==> src/rtl/parking_pkg.sv <==
// Shared constants and types for the parking lot gate controller.
// Timer width is derived from the gate-open duration.
package parking_pkg;

  localparam int N_SPOTS         = 8;
  localparam int SPOT_W          = 3;
  localparam int CNT_W           = 4;
  localparam int GATE_CYCLES_DEF = 4;

  typedef enum logic {
    IDLE = 1'b0,
    GATE = 1'b1
  } state_e;

  // The timer counts GATE_CYCLES-1 down to 0, so it needs at least one bit.
  function automatic int tmr_width(input int cycles);
    return (cycles > 2) ? $clog2(cycles) : 1;
  endfunction

  localparam int TMR_W_DEF = tmr_width(GATE_CYCLES_DEF);

endpackage

==> src/rtl/parking_gate_ctrl_lowest_free_enc.sv <==
// Priority encoder that picks the lowest-index free spot.
// It also flags the case where no spot is free.
module lowest_free_enc
  import parking_pkg::*;
(
  input  logic [N_SPOTS-1:0] occ,
  output logic [SPOT_W-1:0]  idx,
  output logic               none_free
);

  always_comb begin
    idx = '0;
    for (int i = N_SPOTS - 1; i >= 0; i--) begin
      if (!occ[i]) idx = SPOT_W'(i);
    end
    none_free = &occ;
  end

endmodule

==> src/rtl/parking_gate_ctrl.sv <==
// Parking lot controller: owns the occupancy map, allocates and releases spots,
// and holds the barrier open for GATE_CYCLES cycles after each accepted event.
module parking_gate_ctrl
  import parking_pkg::*;
#(
  parameter int GATE_CYCLES = GATE_CYCLES_DEF
) (
  input  logic               clk,
  input  logic               rst_n,
  input  logic               entry_req,
  input  logic               exit_req,
  input  logic [SPOT_W-1:0]  exit_spot,
  output logic               entry_ack,
  output logic               entry_deny,
  output logic [SPOT_W-1:0]  assigned_spot,
  output logic               exit_ack,
  output logic               exit_err,
  output logic               gate_open,
  output logic [N_SPOTS-1:0] occ,
  output logic [CNT_W-1:0]   free_cnt,
  output logic               full
);

  localparam int               TMR_W    = tmr_width(GATE_CYCLES);
  localparam logic [TMR_W-1:0] TMR_LOAD = TMR_W'(GATE_CYCLES - 1);

  state_e             state_q, state_d;
  logic [TMR_W-1:0]   tmr_q, tmr_d;
  logic [N_SPOTS-1:0] occ_q, occ_d;
  logic [CNT_W-1:0]   free_q, free_d;
  logic               full_q, full_d;
  logic [SPOT_W-1:0]  spot_q, spot_d;
  logic               eack_q, eack_d;
  logic               deny_q, deny_d;
  logic               xack_q, xack_d;
  logic               xerr_q, xerr_d;
  logic [SPOT_W-1:0]  free_idx;
  logic               none_free;

  lowest_free_enc u_enc (
    .occ       (occ_q),
    .idx       (free_idx),
    .none_free (none_free)
  );

  always_ff @(posedge clk or negedge rst_n) begin
    if (!rst_n) begin
      state_q <= IDLE;
      tmr_q   <= '0;
      occ_q   <= '0;
      free_q  <= CNT_W'(N_SPOTS);
      full_q  <= 1'b0;
      spot_q  <= '0;
      eack_q  <= 1'b0;
      deny_q  <= 1'b0;
      xack_q  <= 1'b0;
      xerr_q  <= 1'b0;
    end else begin
      state_q <= state_d;
      tmr_q   <= tmr_d;
      occ_q   <= occ_d;
      free_q  <= free_d;
      full_q  <= full_d;
      spot_q  <= spot_d;
      eack_q  <= eack_d;
      deny_q  <= deny_d;
      xack_q  <= xack_d;
      xerr_q  <= xerr_d;
    end
  end

  always_comb begin
    state_d = state_q;
    tmr_d   = tmr_q;
    occ_d   = occ_q;
    free_d  = free_q;
    full_d  = full_q;
    spot_d  = spot_q;
    eack_d  = 1'b0;
    deny_d  = 1'b0;
    xack_d  = 1'b0;
    xerr_d  = 1'b0;
    case (state_q)
      IDLE: begin
        // Exit wins over entry so a freed spot can serve the pending entry.
        if (exit_req) begin
          if (occ_q[exit_spot]) begin
            occ_d[exit_spot] = 1'b0;
            free_d           = free_q + 1'b1;
            full_d           = 1'b0;
            xack_d           = 1'b1;
            tmr_d            = TMR_LOAD;
            state_d          = GATE;
          end else begin
            xerr_d = 1'b1;
          end
        end else if (entry_req) begin
          if (!full_q) begin
            occ_d[free_idx] = 1'b1;
            free_d          = free_q - 1'b1;
            full_d          = (free_q == CNT_W'(1));
            spot_d          = free_idx;
            eack_d          = 1'b1;
            tmr_d           = TMR_LOAD;
            state_d         = GATE;
          end else begin
            deny_d = 1'b1;
          end
        end
      end
      GATE: begin
        if (tmr_q == '0) state_d = IDLE;
        else             tmr_d   = tmr_q - 1'b1;
      end
      default: state_d = IDLE;
    endcase
  end

  always_comb begin
    gate_open     = (state_q == GATE);
    entry_ack     = eack_q;
    entry_deny    = deny_q;
    exit_ack      = xack_q;
    exit_err      = xerr_q;
    assigned_spot = spot_q;
    occ           = occ_q;
    free_cnt      = free_q;
    full          = full_q;
  end

  // The encoder's view of the map must agree with the registered full flag.
  a_full_consistent: assert property (@(posedge clk) disable iff (!rst_n) none_free == full_q);

endmodule
==> config.mk <==
export PLATFORM = ihp-sg13g2
export DESIGN_NAME = parking_gate_ctrl
export DESIGN_NICKNAME = d
export VERILOG_FILES = /design/src/rtl/parking_pkg.sv /design/src/rtl/parking_gate_ctrl_lowest_free_enc.sv /design/src/rtl/parking_gate_ctrl.sv
export SDC_FILE = /design/constraint.sdc
export NUM_CORES = 1
export LEC_CHECK = 0
export ABC_AREA = 1
export BUFFER_PORTS_ARGS = -buffer_cell sg13g2_buf_4
export CELL_PAD_IN_SITES_DETAIL_PLACEMENT = 1
export CELL_PAD_IN_SITES_GLOBAL_PLACEMENT = 1
export CORE_MARGIN = 20
export CORE_UTILIZATION = 45
export DETAILED_ROUTE_END_ITERATION = 8
export PLACE_DENSITY_LB_ADDON = 0.05
export SLEW_MARGIN = 20
export SYNTH_ARGS = -nofsm -noshare
export SYNTH_HDL_FRONTEND = slang
export SYNTH_SLANG_ARGS = --single-unit
==> constraint.sdc <==
create_clock -name clk -period 2.05 [get_ports clk]
set_input_delay 0.205 -clock clk [delete_from_list [all_inputs] [get_ports clk]]
set_output_delay 0.205 -clock clk [all_outputs]
set_load 0.02 [all_outputs]
==> results.py, run 1 <==
metrics = {
    "route": {
        "final_antenna_net_count": 0,
        "drc_errors": 0,
        "drt_pass1_iterations": 4,
        "wl_metal4_um": 22,
        "via_per_inst": 5.83,
        "wirelength_mm": 4.61,
        "top_layer_used": "Metal4",
        "wire_per_inst_um": 24.8,
        "vias": 1084,
        "wl_metal3_mm": 2.04,
        "drtIter0Drc": 34,
        "wl_metal2_mm": 2.55,
    },
    "floorplan": {
        "start_util_pct": 49.5,
        "core_um2": 4500,
        "pin_count": 28,
        "dieArea_um2": 12200,
        "fp.dieW_um": 110,
        "die_h_um": 110,
        "num_rows": 17,
        "nWellTaps": 0,
    },
    "cells_and_area": {
        "final_cell_mix": "buf_4 (32), nand2_1 (31), dfrbpq_1 (23)",
        "layout-drive-gt1-share_pct": 24.7,
        "area_growth_pct": 21.2,
        "antenna_cells": 0,
        "fin_util_pct": 60.0,
        "nFillCells": 316,
        "final_common_cell": "buf_4",
        "final_net_count": 194,
        "fin_area_um2": 2700,
    },
    "global_routing": {
        "grt_pass1_wl_mm": 7.50,
        "grt_pass1_vias": 1176,
        "grt_overflow": 0,
        "grt_max_degree": 9,
        "grt_usage_pct": 5.61,
        "antenna_found_initial": 0,
    },
    "placement": {
        "dp_hpwl_mm": 3.77,
        "port_buffers": 27,
        "place.gp.congestion": 0.489,
        "placed_cell_area_um2": 2630,
    },
    "clock_network": {
        "post-cts-setup-buffers": 0,
        "root_buffer": "buf_4",
        "path_clk_slew_ns": 0.05,
        "cts_buffer_depth": 2,
        "htreeDepth": 2,
        "cts_tree": "built",
        "cts_made_buffers": 5,
        "clock_latency_ns": 0.19,
        "numClockSinks": 23,
        "hold_buffers": 0,
        "cts_resized": 0,
    },
    "sta": {
        "period_share_pct": 65.6,
        "fmax_mhz": 744,
        "drv_fanout": 0,
        "final_max_slew_viol_count": 0,
        "skew_ns": 0.00500,
        "rsz0062_at_grt": "false",
        "hold_viol": 0,
        "tns_ns": 0,
        "tightest_slew_ns": 0.234,
        "slew_headroom_pct": 90.7,
        "fin_crit_ns": 1.34,
        "finalSetupViolCount": 0,
    },
    "yosys": {
        "synth_top_area_share_pct": 50.5,
        "ys_types": 23,
        "syn_nets": 155,
        "ys_seq_area_share_pct": 50.5,
        "synthCells": 148,
        "netlist_area_um2": 2230,
        "ys_ff_latch": 23,
        "yosys.area.top_type": "dfrbpq_1",
        "yosysWarnings": 1,
        "avgSynthCellArea_um2": 15.1,
        "synthTopCellsByArea": "dfrbpq_1 (51%), nand2_1 (10%), o21ai_1 (7.7%)",
    },
    "setup_path": {
        "start_kind": "flop",
        "critPathKind": "flop to flop",
        "timing.rr.start": "occ[2]",
        "cp_slowest_cell": "dfrbpq_1",
        "endpoint_kind": "flop",
        "r2r_end": "tmr_q[0]",
        "max_stage_delay_ns": 0.20,
        "worst_r2r_path_depth": 13,
        "rrSetupSlack_ns": 0.71,
        "critPathArrivalTime_ns": 1.42,
        "path_max_fanout": 8,
        "crit_top_cell": "nand2_1",
        "required_ns": 2.13,
        "cp_cell_sequence": "inv_1, nor2_1, nand2_1, nand2_1, nor2_1, nand2_2, nand2_2, nand2_2, nand2_2, buf_1, nand2_1, nand2_1, nand2_1",
    },
    "run_status": {
        "status": "finished, final reports clean",
    },
    "power": {
        "p_leak_nw": 109,
        "ir_drop_mv": 2.71,
        "power_density_nw_per_um2": 628,
    },
    "worst_hold_path": {
        "min_path_type": "primary input to async pin",
    },
    "job": {
        "maxCapViolCount": 0,
    },
}
==> per-layer routing <==
layer	up-vias	track usage (%)
Metal5	-	0
Metal4	0	0
Metal3	4	8.86
Metal2	507	14.3
Metal1	573	-
==> how the worst max path moves through the flow <==
| stage | cells past startpoint | to | from | slack, ns |
|---|---|---|---|---|
| final | 13 | tmr_q[0] | occ[2] | 0.71 |
| after floorplan | 11 | free_cnt[0] | occ[2] | 0.95 |
| after global routing | 13 | tmr_q[0] | occ[2] | 0.53 |
| after global placement | 14 | tmr_q[0] | exit_spot[0] | 0.64 |
| after detailed placement | 14 | tmr_q[0] | exit_spot[0] | 0.54 |
| after CTS | 13 | tmr_q[0] | occ[2] | 0.70 |
==> area by class of cell <==
type / instances / area (um2) / area share, %
clock buffer: 5 / 72.6 / 2.68
clock inverter: 1 / 5.44 / 0.201
inverter: 17 / 96.2 / 3.56
multi-input combinational: 106 / 960 / 35.5
sequential: 23 / 1130 / 41.7
timing repair buffer: 34 / 443 / 16.4
==> logic make-up (layout without fill, tap and decap cells) <==
group	after synthesis	in the layout	share of synthesized area (%)
compound gates	30	30	12.4
xor+xnor	5	5	3.25
buf+inv	19	57	6.43
flops	23	23	50.5
mux	1	1	0.814
simple gates	70	70	26.5
==> cells in the mapped netlist (all sizes together) <==
library cell	n
nand3	7
dfrbpq	23
nand2	38
xor2	1
nand2b	2
inv	17
a22oi	1
mux2	1
xnor2	4
nand4	1
a21oi	9
nor2b	4
o21ai	19
nor4	1
nor2	14
buf	2
nand3b	1
nor3	2
a21o	1
==> flip-flops by register name (all words and copies together) (netlist names) <==
| register | flops |
|---|---|
| assigned_spot | 3 |
| free_cnt | 4 |
| exit_err | 1 |
| entry_ack | 1 |
| occ | 8 |
| gate_open | 1 |
| exit_ack | 1 |
| tmr_q | 2 |
| entry_deny | 1 |
| full | 1 |
==> stage by stage <==
step,setup WS [ns],std cells,hold WS (ns),total power [mW]
floorplan,0.949,148,0.268,1.25
global placement,0.637,180,0.279,1.51
detailed placement,0.539,180,0.290,1.53
CTS,0.698,186,0.194,1.72
global route,0.528,186,0.182,1.80
finish,0.705,186,0.194,1.70
==> critical path, delay by kind of cell, from the launching register on <==
| family | cells | cell delay, ns |
|---|---|---|
| buf+inv | 2 | 0.25 |
| flops | 1 | 0.20 |
| simple gates | 11 | 0.79 |
==> where the power goes <==
part           total, mW  internal, mW  switching (mW)
registers          0.941         0.830           0.111
clock network      0.190        0.0914          0.0984
logic              0.567         0.260           0.308
total               1.70          1.18           0.518
Power figures use the tool's default switching activity.
==> inputs of run 2 (changes only) <==
--- a/config.mk
+++ b/config.mk
@@ -5,12 +5,12 @@
 export SDC_FILE = /design/constraint.sdc
 export NUM_CORES = 1
 export LEC_CHECK = 0
-export ABC_AREA = 1
+export ABC_AREA = 0
 export BUFFER_PORTS_ARGS = -buffer_cell sg13g2_buf_4
 export CELL_PAD_IN_SITES_DETAIL_PLACEMENT = 1
 export CELL_PAD_IN_SITES_GLOBAL_PLACEMENT = 1
 export CORE_MARGIN = 20
-export CORE_UTILIZATION = 45
+export CORE_UTILIZATION = 43
 export DETAILED_ROUTE_END_ITERATION = 8
 export PLACE_DENSITY_LB_ADDON = 0.05
 export SLEW_MARGIN = 20
==> constraint.sdc (replaced) <==
create_clock -name clk -period 1.4 [get_ports clk]
set_input_delay 0.14 -clock clk [delete_from_list [all_inputs] [get_ports clk]]
set_output_delay 0.14 -clock clk [all_outputs]
set_load 0.02 [all_outputs]
==> run 2 against run 1 <==
Compared with the run above: wire length down 8.4%; core utilization down 2.8 points; fmax up 16%; power up 58%; clock-buffer cell count unchanged; clock skew down 0.0011 ns; final cell count down 17%; worst hold slack worse by 0.056 ns; register-to-register slack worse by 0.46 ns.
==> results.py, run 2 <==
metrics = {
    "clock_network": {
        "cts_made_buffers": 5,
        "root_buffer": "buf_4",
        "numClockSinks": 23,
        "cts_buffer_depth": 2,
        "cts_tree": "built",
        "post-cts-setup-buffers": 0,
        "path_clk_slew_ns": 0.05,
        "htreeDepth": 2,
        "hold_buffers": 0,
        "clock_latency_ns": 0.19,
        "cts_resized": 0,
    },
    "power": {
        "power_mw": 2.69,
        "ir_drop_mv": 5.81,
        "power_frac_comb_pct": 35.9,
        "power_density_nw_per_um2": 1050,
        "p_int_mw": 1.86,
        "pwr-share-clk_pct": 10.4,
        "p_leak_nw": 122,
        "p_seq_share_pct": 53.7,
        "swShare_pct": 30.7,
        "p_switching_mw": 0.825,
    },
    "route": {
        "wirelength_mm": 4.22,
        "wire_per_inst_um": 27.4,
        "drtIter0Drc": 47,
        "drc_errors": 0,
        "vias": 953,
        "via_per_inst": 6.19,
        "final_antenna_net_count": 0,
        "drt_pass1_iterations": 3,
    },
    "placement": {
        "dp_hpwl_mm": 3.33,
        "dp_cells": 148,
        "place.gp.congestion": 0.485,
        "port_buffers": 27,
    },
    "floorplan": {
        "core_um2": 4470,
        "dieArea_um2": 12100,
        "pin_count": 28,
        "start_util_pct": 46.9,
        "num_rows": 17,
        "nWellTaps": 0,
        "fp.dieW_um": 110,
        "die_h_um": 110,
    },
    "yosys": {
        "synthCells": 117,
        "synthTopCellsByArea": "dfrbpq_1 (54%), o21ai_1 (4.8%), mux2_1 (4.3%)",
        "netlist_area_um2": 2100,
        "avgSynthCellArea_um2": 17.9,
        "yosys.area.top_type": "dfrbpq_1",
        "synth_top_area_share_pct": 53.7,
        "ys_types": 26,
        "synth-main-ff-cell": "dfrbpq_1",
        "ys_ff_latch": 23,
        "syn_nets": 124,
        "yosys-top-cells-count": "dfrbpq_1 (23), inv_1 (12), o21ai_1 (11), nand2_1 (9)",
        "yosysWarnings": 1,
        "ys_seq_area_share_pct": 53.7,
        "yosysMostFrequentCell": "dfrbpq_1",
    },
    "sta": {
        "hold_viol": 0,
        "tightest_slew_ns": 0.220,
        "fin_crit_ns": 1.16,
        "tns_ns": 0,
        "skew_ns": 0.00392,
        "hold-worst-slack_ns": 0.138,
        "finalSetupViolCount": 0,
        "slew_headroom_pct": 91.2,
        "fmax_mhz": 865,
        "drv_fanout": 0,
        "period_share_pct": 82.6,
        "final_max_slew_viol_count": 0,
        "rsz0062_at_grt": "false",
    },
    "global_routing": {
        "antenna_found_initial": 0,
        "grt_pass1_wl_mm": 6.72,
        "grt_usage_pct": 5.08,
        "grt_overflow": 0,
        "grt_max_degree": 9,
        "grt_pass1_vias": 1035,
    },
    "cells_and_area": {
        "nFillCells": 299,
        "final_net_count": 162,
        "area_growth_pct": 22.0,
        "layout-drive-gt1-share_pct": 24.7,
        "antenna_cells": 0,
        "final_cell_mix": "buf_4 (32), dfrbpq_1 (23), inv_1 (13)",
        "fin_cells": 154,
        "final_common_cell": "buf_4",
        "fin_util_pct": 57.2,
        "largest_reg_flops": 8,
    },
    "setup_path": {
        "worst_r2r_path_depth": 5,
        "required_ns": 1.47,
        "critPathArrivalTime_ns": 1.23,
        "path_max_fanout": 7,
        "endpoint_kind": "flop",
        "critPathKind": "flop to flop",
        "start_kind": "flop",
    },
    "run_status": {
        "status": "finished, final reports clean",
    },
    "worst_hold_path": {
        "min_path_type": "primary input to flop",
        "whs_path_depth": 2,
    },
    "job": {
        "maxCapViolCount": 0,
    },
}
==> run 2: changes by cell type after synthesis, moves of 4 or more <==
| cell | change |
|---|---|
| nand2b_1 | +4 |
| nand3_1 | -5 |
| and2_1 | +4 |
| nand2_1 | -22 |
| o21ai_1 | -8 |
| nor2_2 | -4 |
| mux2_1 | +4 |
| nand2_2 | -5 |
| a22oi_1 | +4 |
| nor2_1 | -4 |
==> run 2: per-layer routing <==
layer | GRT usage (%) | wire length [um] | vias up | share of wire, %
Metal5 | 0 | 0 | - | 0
Metal4 | 0 | 34 | 0 | 0.81
Metal3 | 8.18 | 1930 | 6 | 46
Metal2 | 12.7 | 2260 | 452 | 53
Metal1 | - | - | 495 | -
==> run 2: path summary, 6_finish.rpt <==
kind	startpoint	end	slack (ns)
hold reg to reg	free_cnt[3]	free_cnt[3]	0.29
max in group asynchronous	rst_n	occ[5]	0.96
setup reg to reg	occ[1]	occ[3]	0.24
hold / removal	exit_spot[0]	occ[3]	0.14
setup / recovery	occ[1]	occ[3]	0.24
min in group asynchronous	rst_n	free_cnt[1]	0.16
==> run 2: logic make-up after synthesis <==
kind of cell / Yosys count / synth area share (%)
XOR/XNOR: 4 / 2.77
multiplexers: 6 / 6.14
AO/OA/AOI/OAI: 26 / 12.4
AND/OR/NAND/NOR: 44 / 19.2
flip-flops: 23 / 53.7
buffers and inverters: 14 / 5.79
==> run 2: layout make-up <==
cell class	count	area (um2)	area share, %
clock buffers	5	72.6	2.83
clock inverters	1	5.44	0.213
inverters	13	76.2	2.98
multi-input cells	80	851	33.2
flip-flops and latches	23	1130	44.0
repair buffers	32	428	16.7
==> run 2: power groups by stage <==
stage | Clock (mW) | Sequential (mW) | Combinational, mW
6_report | 0.279 | 1.44 | 0.965
5_1_grt | 0.310 | 1.47 | 1.06
4_1_cts | 0.289 | 1.44 | 0.985
3_5_place_dp | 0 | 1.45 | 0.979
3_3_place_gp | 0 | 1.45 | 0.970
2_1_floorplan | 0 | 1.54 | 0.426
==> run 2: critical path, cell delays in order (launching register included) <==
cell and delay, ns:
dfrbpq_1 0.26, mux2_1 0.13, mux4_1 0.23, nand2_2 0.10, nor3_1 0.20, a22oi_1 0.12
==> run 2: metrics by stage <==
step                      setup WS, ns  cell area [um2]
after detailed placement         0.231             2480
after CTS                        0.259             2560
final                            0.243             2560
after global placement           0.263             2480
after floorplan                  0.349             2100
after global routing             0.176             2560
==> inputs of run 3 (changes only) <==
--- a/config.mk
+++ b/config.mk
@@ -10,7 +10,7 @@
 export CELL_PAD_IN_SITES_DETAIL_PLACEMENT = 1
 export CELL_PAD_IN_SITES_GLOBAL_PLACEMENT = 1
 export CORE_MARGIN = 20
-export CORE_UTILIZATION = 43
+export CORE_UTILIZATION = 39
 export DETAILED_ROUTE_END_ITERATION = 8
 export PLACE_DENSITY_LB_ADDON = 0.05
 export SLEW_MARGIN = 20
==> constraint.sdc (replaced) <==
create_clock -name clk -period 1 [get_ports clk]
set_input_delay 0.1 -clock clk [delete_from_list [all_inputs] [get_ports clk]]
set_output_delay 0.1 -clock clk [all_outputs]
set_load 0.02 [all_outputs]
==> run 3 against run 2 <==
Compared with the run above: the flow now finishes with violations (setup timing); design area grew 13%; register-to-register slack lost 0.26 ns; final cell count grew 21%; largest cell class unchanged; critical path depth grew 2; worst setup slack lost 0.26 ns; via count grew 13%.
==> results.py, run 3 (synthesis results as in run 2) <==
metrics = {
    "route": {
        "drc_errors": 0,
        "wirelength_mm": 4.84,
        "vias": 1081,
        "final_antenna_net_count": 0,
        "drt_pass1_iterations": 4,
        "drtIter0Drc": 72,
        "wire_per_inst_um": 26.0,
        "via_per_inst": 5.81,
    },
    "power": {
        "p_int_mw": 2.87,
        "swShare_pct": 31.3,
        "power_mw": 4.17,
        "ir_drop_mv": 16.8,
        "pwr-share-clk_pct": 10.2,
        "p_seq_share_pct": 47.2,
        "p_switching_mw": 1.30,
        "power_density_nw_per_um2": 1440,
        "p_leak_nw": 128,
        "power_frac_comb_pct": 42.6,
    },
    "sta": {
        "tightest_slew_ns": 0.236,
        "hold_viol": 0,
        "finalSetupViolCount": 2,
        "slew_headroom_pct": 90.6,
        "fin_crit_ns": 1.02,
        "tns_ns": -0.0334,
        "rsz0062_at_grt": "true",
        "fin_ws_ns": -0.0190,
        "fmax_mhz": 981,
        "final_max_slew_viol_count": 0,
        "period_share_pct": 102,
        "drv_fanout": 0,
        "skew_ns": 0.00821,
    },
    "global_routing": {
        "use_metal2_pct": 12.6,
        "use_metal4_pct": 0,
        "grt_usage_pct": 5.20,
        "grt.busiest_layer": "Metal2",
        "antenna_found_initial": 0,
        "grt_pass1_vias": 1127,
        "grt_max_degree": 9,
        "grt_pass1_wl_mm": 7.10,
        "grtUsagemetal3_pct": 8.70,
        "grt_overflow": 0,
    },
    "placement": {
        "dp_cells": 167,
        "place.gp.congestion": 0.483,
        "port_buffers": 27,
        "post-place-ws_ns": -0.0415,
        "dp_hpwl_mm": 3.70,
        "placed_cell_area_um2": 2630,
    },
    "setup_path": {
        "critPathKind": "flop to flop",
        "worst_r2r_path_depth": 7,
        "endpoint_kind": "flop",
        "path_max_fanout": 3,
        "r2r_end": "occ[6]",
        "rrSetupSlack_ns": -0.02,
        "timing.rr.start": "occ[7]",
        "start_kind": "flop",
        "critPathArrivalTime_ns": 1.08,
        "required_ns": 1.06,
    },
    "floorplan": {
        "start_util_pct": 42.3,
        "dieArea_um2": 12900,
        "pin_count": 28,
        "fp.dieW_um": 113,
        "num_rows": 18,
        "core_um2": 4960,
        "die_h_um": 113,
        "nWellTaps": 0,
    },
    "clock_network": {
        "cts_buffer_depth": 2,
        "clock_latency_ns": 0.20,
        "root_buffer": "buf_4",
        "path_clk_slew_ns": 0.05,
        "hold_buffers": 0,
        "cts_made_buffers": 5,
        "htreeDepth": 2,
        "numClockSinks": 23,
        "cts_tree": "built",
    },
    "cells_and_area": {
        "register_area_um2": 1140,
        "final_net_count": 192,
        "multi_input_area_um2": 896,
        "area_growth_pct": 38.1,
        "layout-drive-gt1-share_pct": 33.3,
        "fin_area_um2": 2900,
        "final_cell_mix": "buf_4 (33), buf_1 (29), dfrbpq_1 (17)",
        "final_common_cell": "buf_4",
        "largest_reg_flops": 8,
        "nFillCells": 343,
        "fin_cells": 186,
        "antenna_cells": 0,
    },
    "worst_hold_path": {
        "min_path_type": "primary input to async pin",
    },
    "job": {
        "maxCapViolCount": 0,
    },
    "run_status": {
        "status": "finished with violations",
        "violations": "setup timing",
    },
}
## run 3: cell count changes in the layout (fill, tap and decap cells not counted), moves of 3 or more
| cell | before | now |
|---|---|---|
| a21oi_2 | 1 | 4 |
| dfrbpq_1 | 23 | 17 |
| buf_2 | 0 | 5 |
| buf_1 | 5 | 29 |
| dfrbpq_2 | 0 | 6 |
| a21oi_1 | 6 | 3 |
## run 3: routing by layer
| layer | wire length (um) | vias to the layer above |
|---|---|---|
| Metal2 | 2580 | 503 |
| Metal5 | 0 | - |
| Metal4 | 64 | 0 |
| Metal3 | 2200 | 22 |
| Metal1 | - | 556 |
## run 3: power by group through the flow
| stage | sequential (mW) | combinational (mW) | clock [mW] |
|---|---|---|---|
| after global placement | 1.96 | 1.54 | 0 |
| final | 1.97 | 1.78 | 0.424 |
| after CTS | 1.96 | 1.63 | 0.441 |
| after floorplan | 2.17 | 0.598 | 0 |
| after detailed placement | 1.97 | 1.58 | 0 |
| after global routing | 2.00 | 1.94 | 0.471 |
## run 3: through the flow
stage / hold slack, ns / utilization (%)
6_report: 0.0830 / 58.4
5_1_grt: 0.0647 / 58.4
4_1_cts: 0.0723 / 55.7
3_5_place_dp: 0.281 / 53.0
3_3_place_gp: 0.271 / 53.0
2_1_floorplan: 0.197 / -
## run 3: final cells by class
type | count | share of cell area, %
clock inverter | 1 | 0.188
sequential | 23 | 39.2
clock buffer | 7 | 3.00
timing repair buffer | 62 | 24.0
inverter | 13 | 2.69
multi-input combinational | 80 | 30.9
## run 3: worst max path at each step
| stage | cells after the start | start | to | slack [ns] |
|---|---|---|---|---|
| 2_1_floorplan | 6 | occ[5] | free_cnt[3] | 0.0007 |
| 3_3_place_gp | 6 | entry_req | occ[6] | -0.03 |
| 3_5_place_dp | 7 | exit_spot[0] | free_cnt[3] | -0.04 |
| 4_1_cts | 6 | occ[1] | occ[5] | 0.0007 |
| 5_1_grt | 5 | occ[7] | free_cnt[0] | -0.07 |
| 6_report | 7 | occ[7] | occ[6] | -0.02 |
## run 3: worst max-delay path, stage by stage (launching register included)
cell	delay (ns)
dfrbpq_2	0.21
mux2_1	0.12
mux4_1	0.24
buf_1	0.11
buf_1	0.07
nand3_1	0.04
nand2_1	0.05
o21ai_1	0.05
## run 3: repair_timing
action	in CTS	in global routing
setup buffers	3	9
pin swaps	8	16
setup endpoints to repair	4	16
resized for setup	5	16
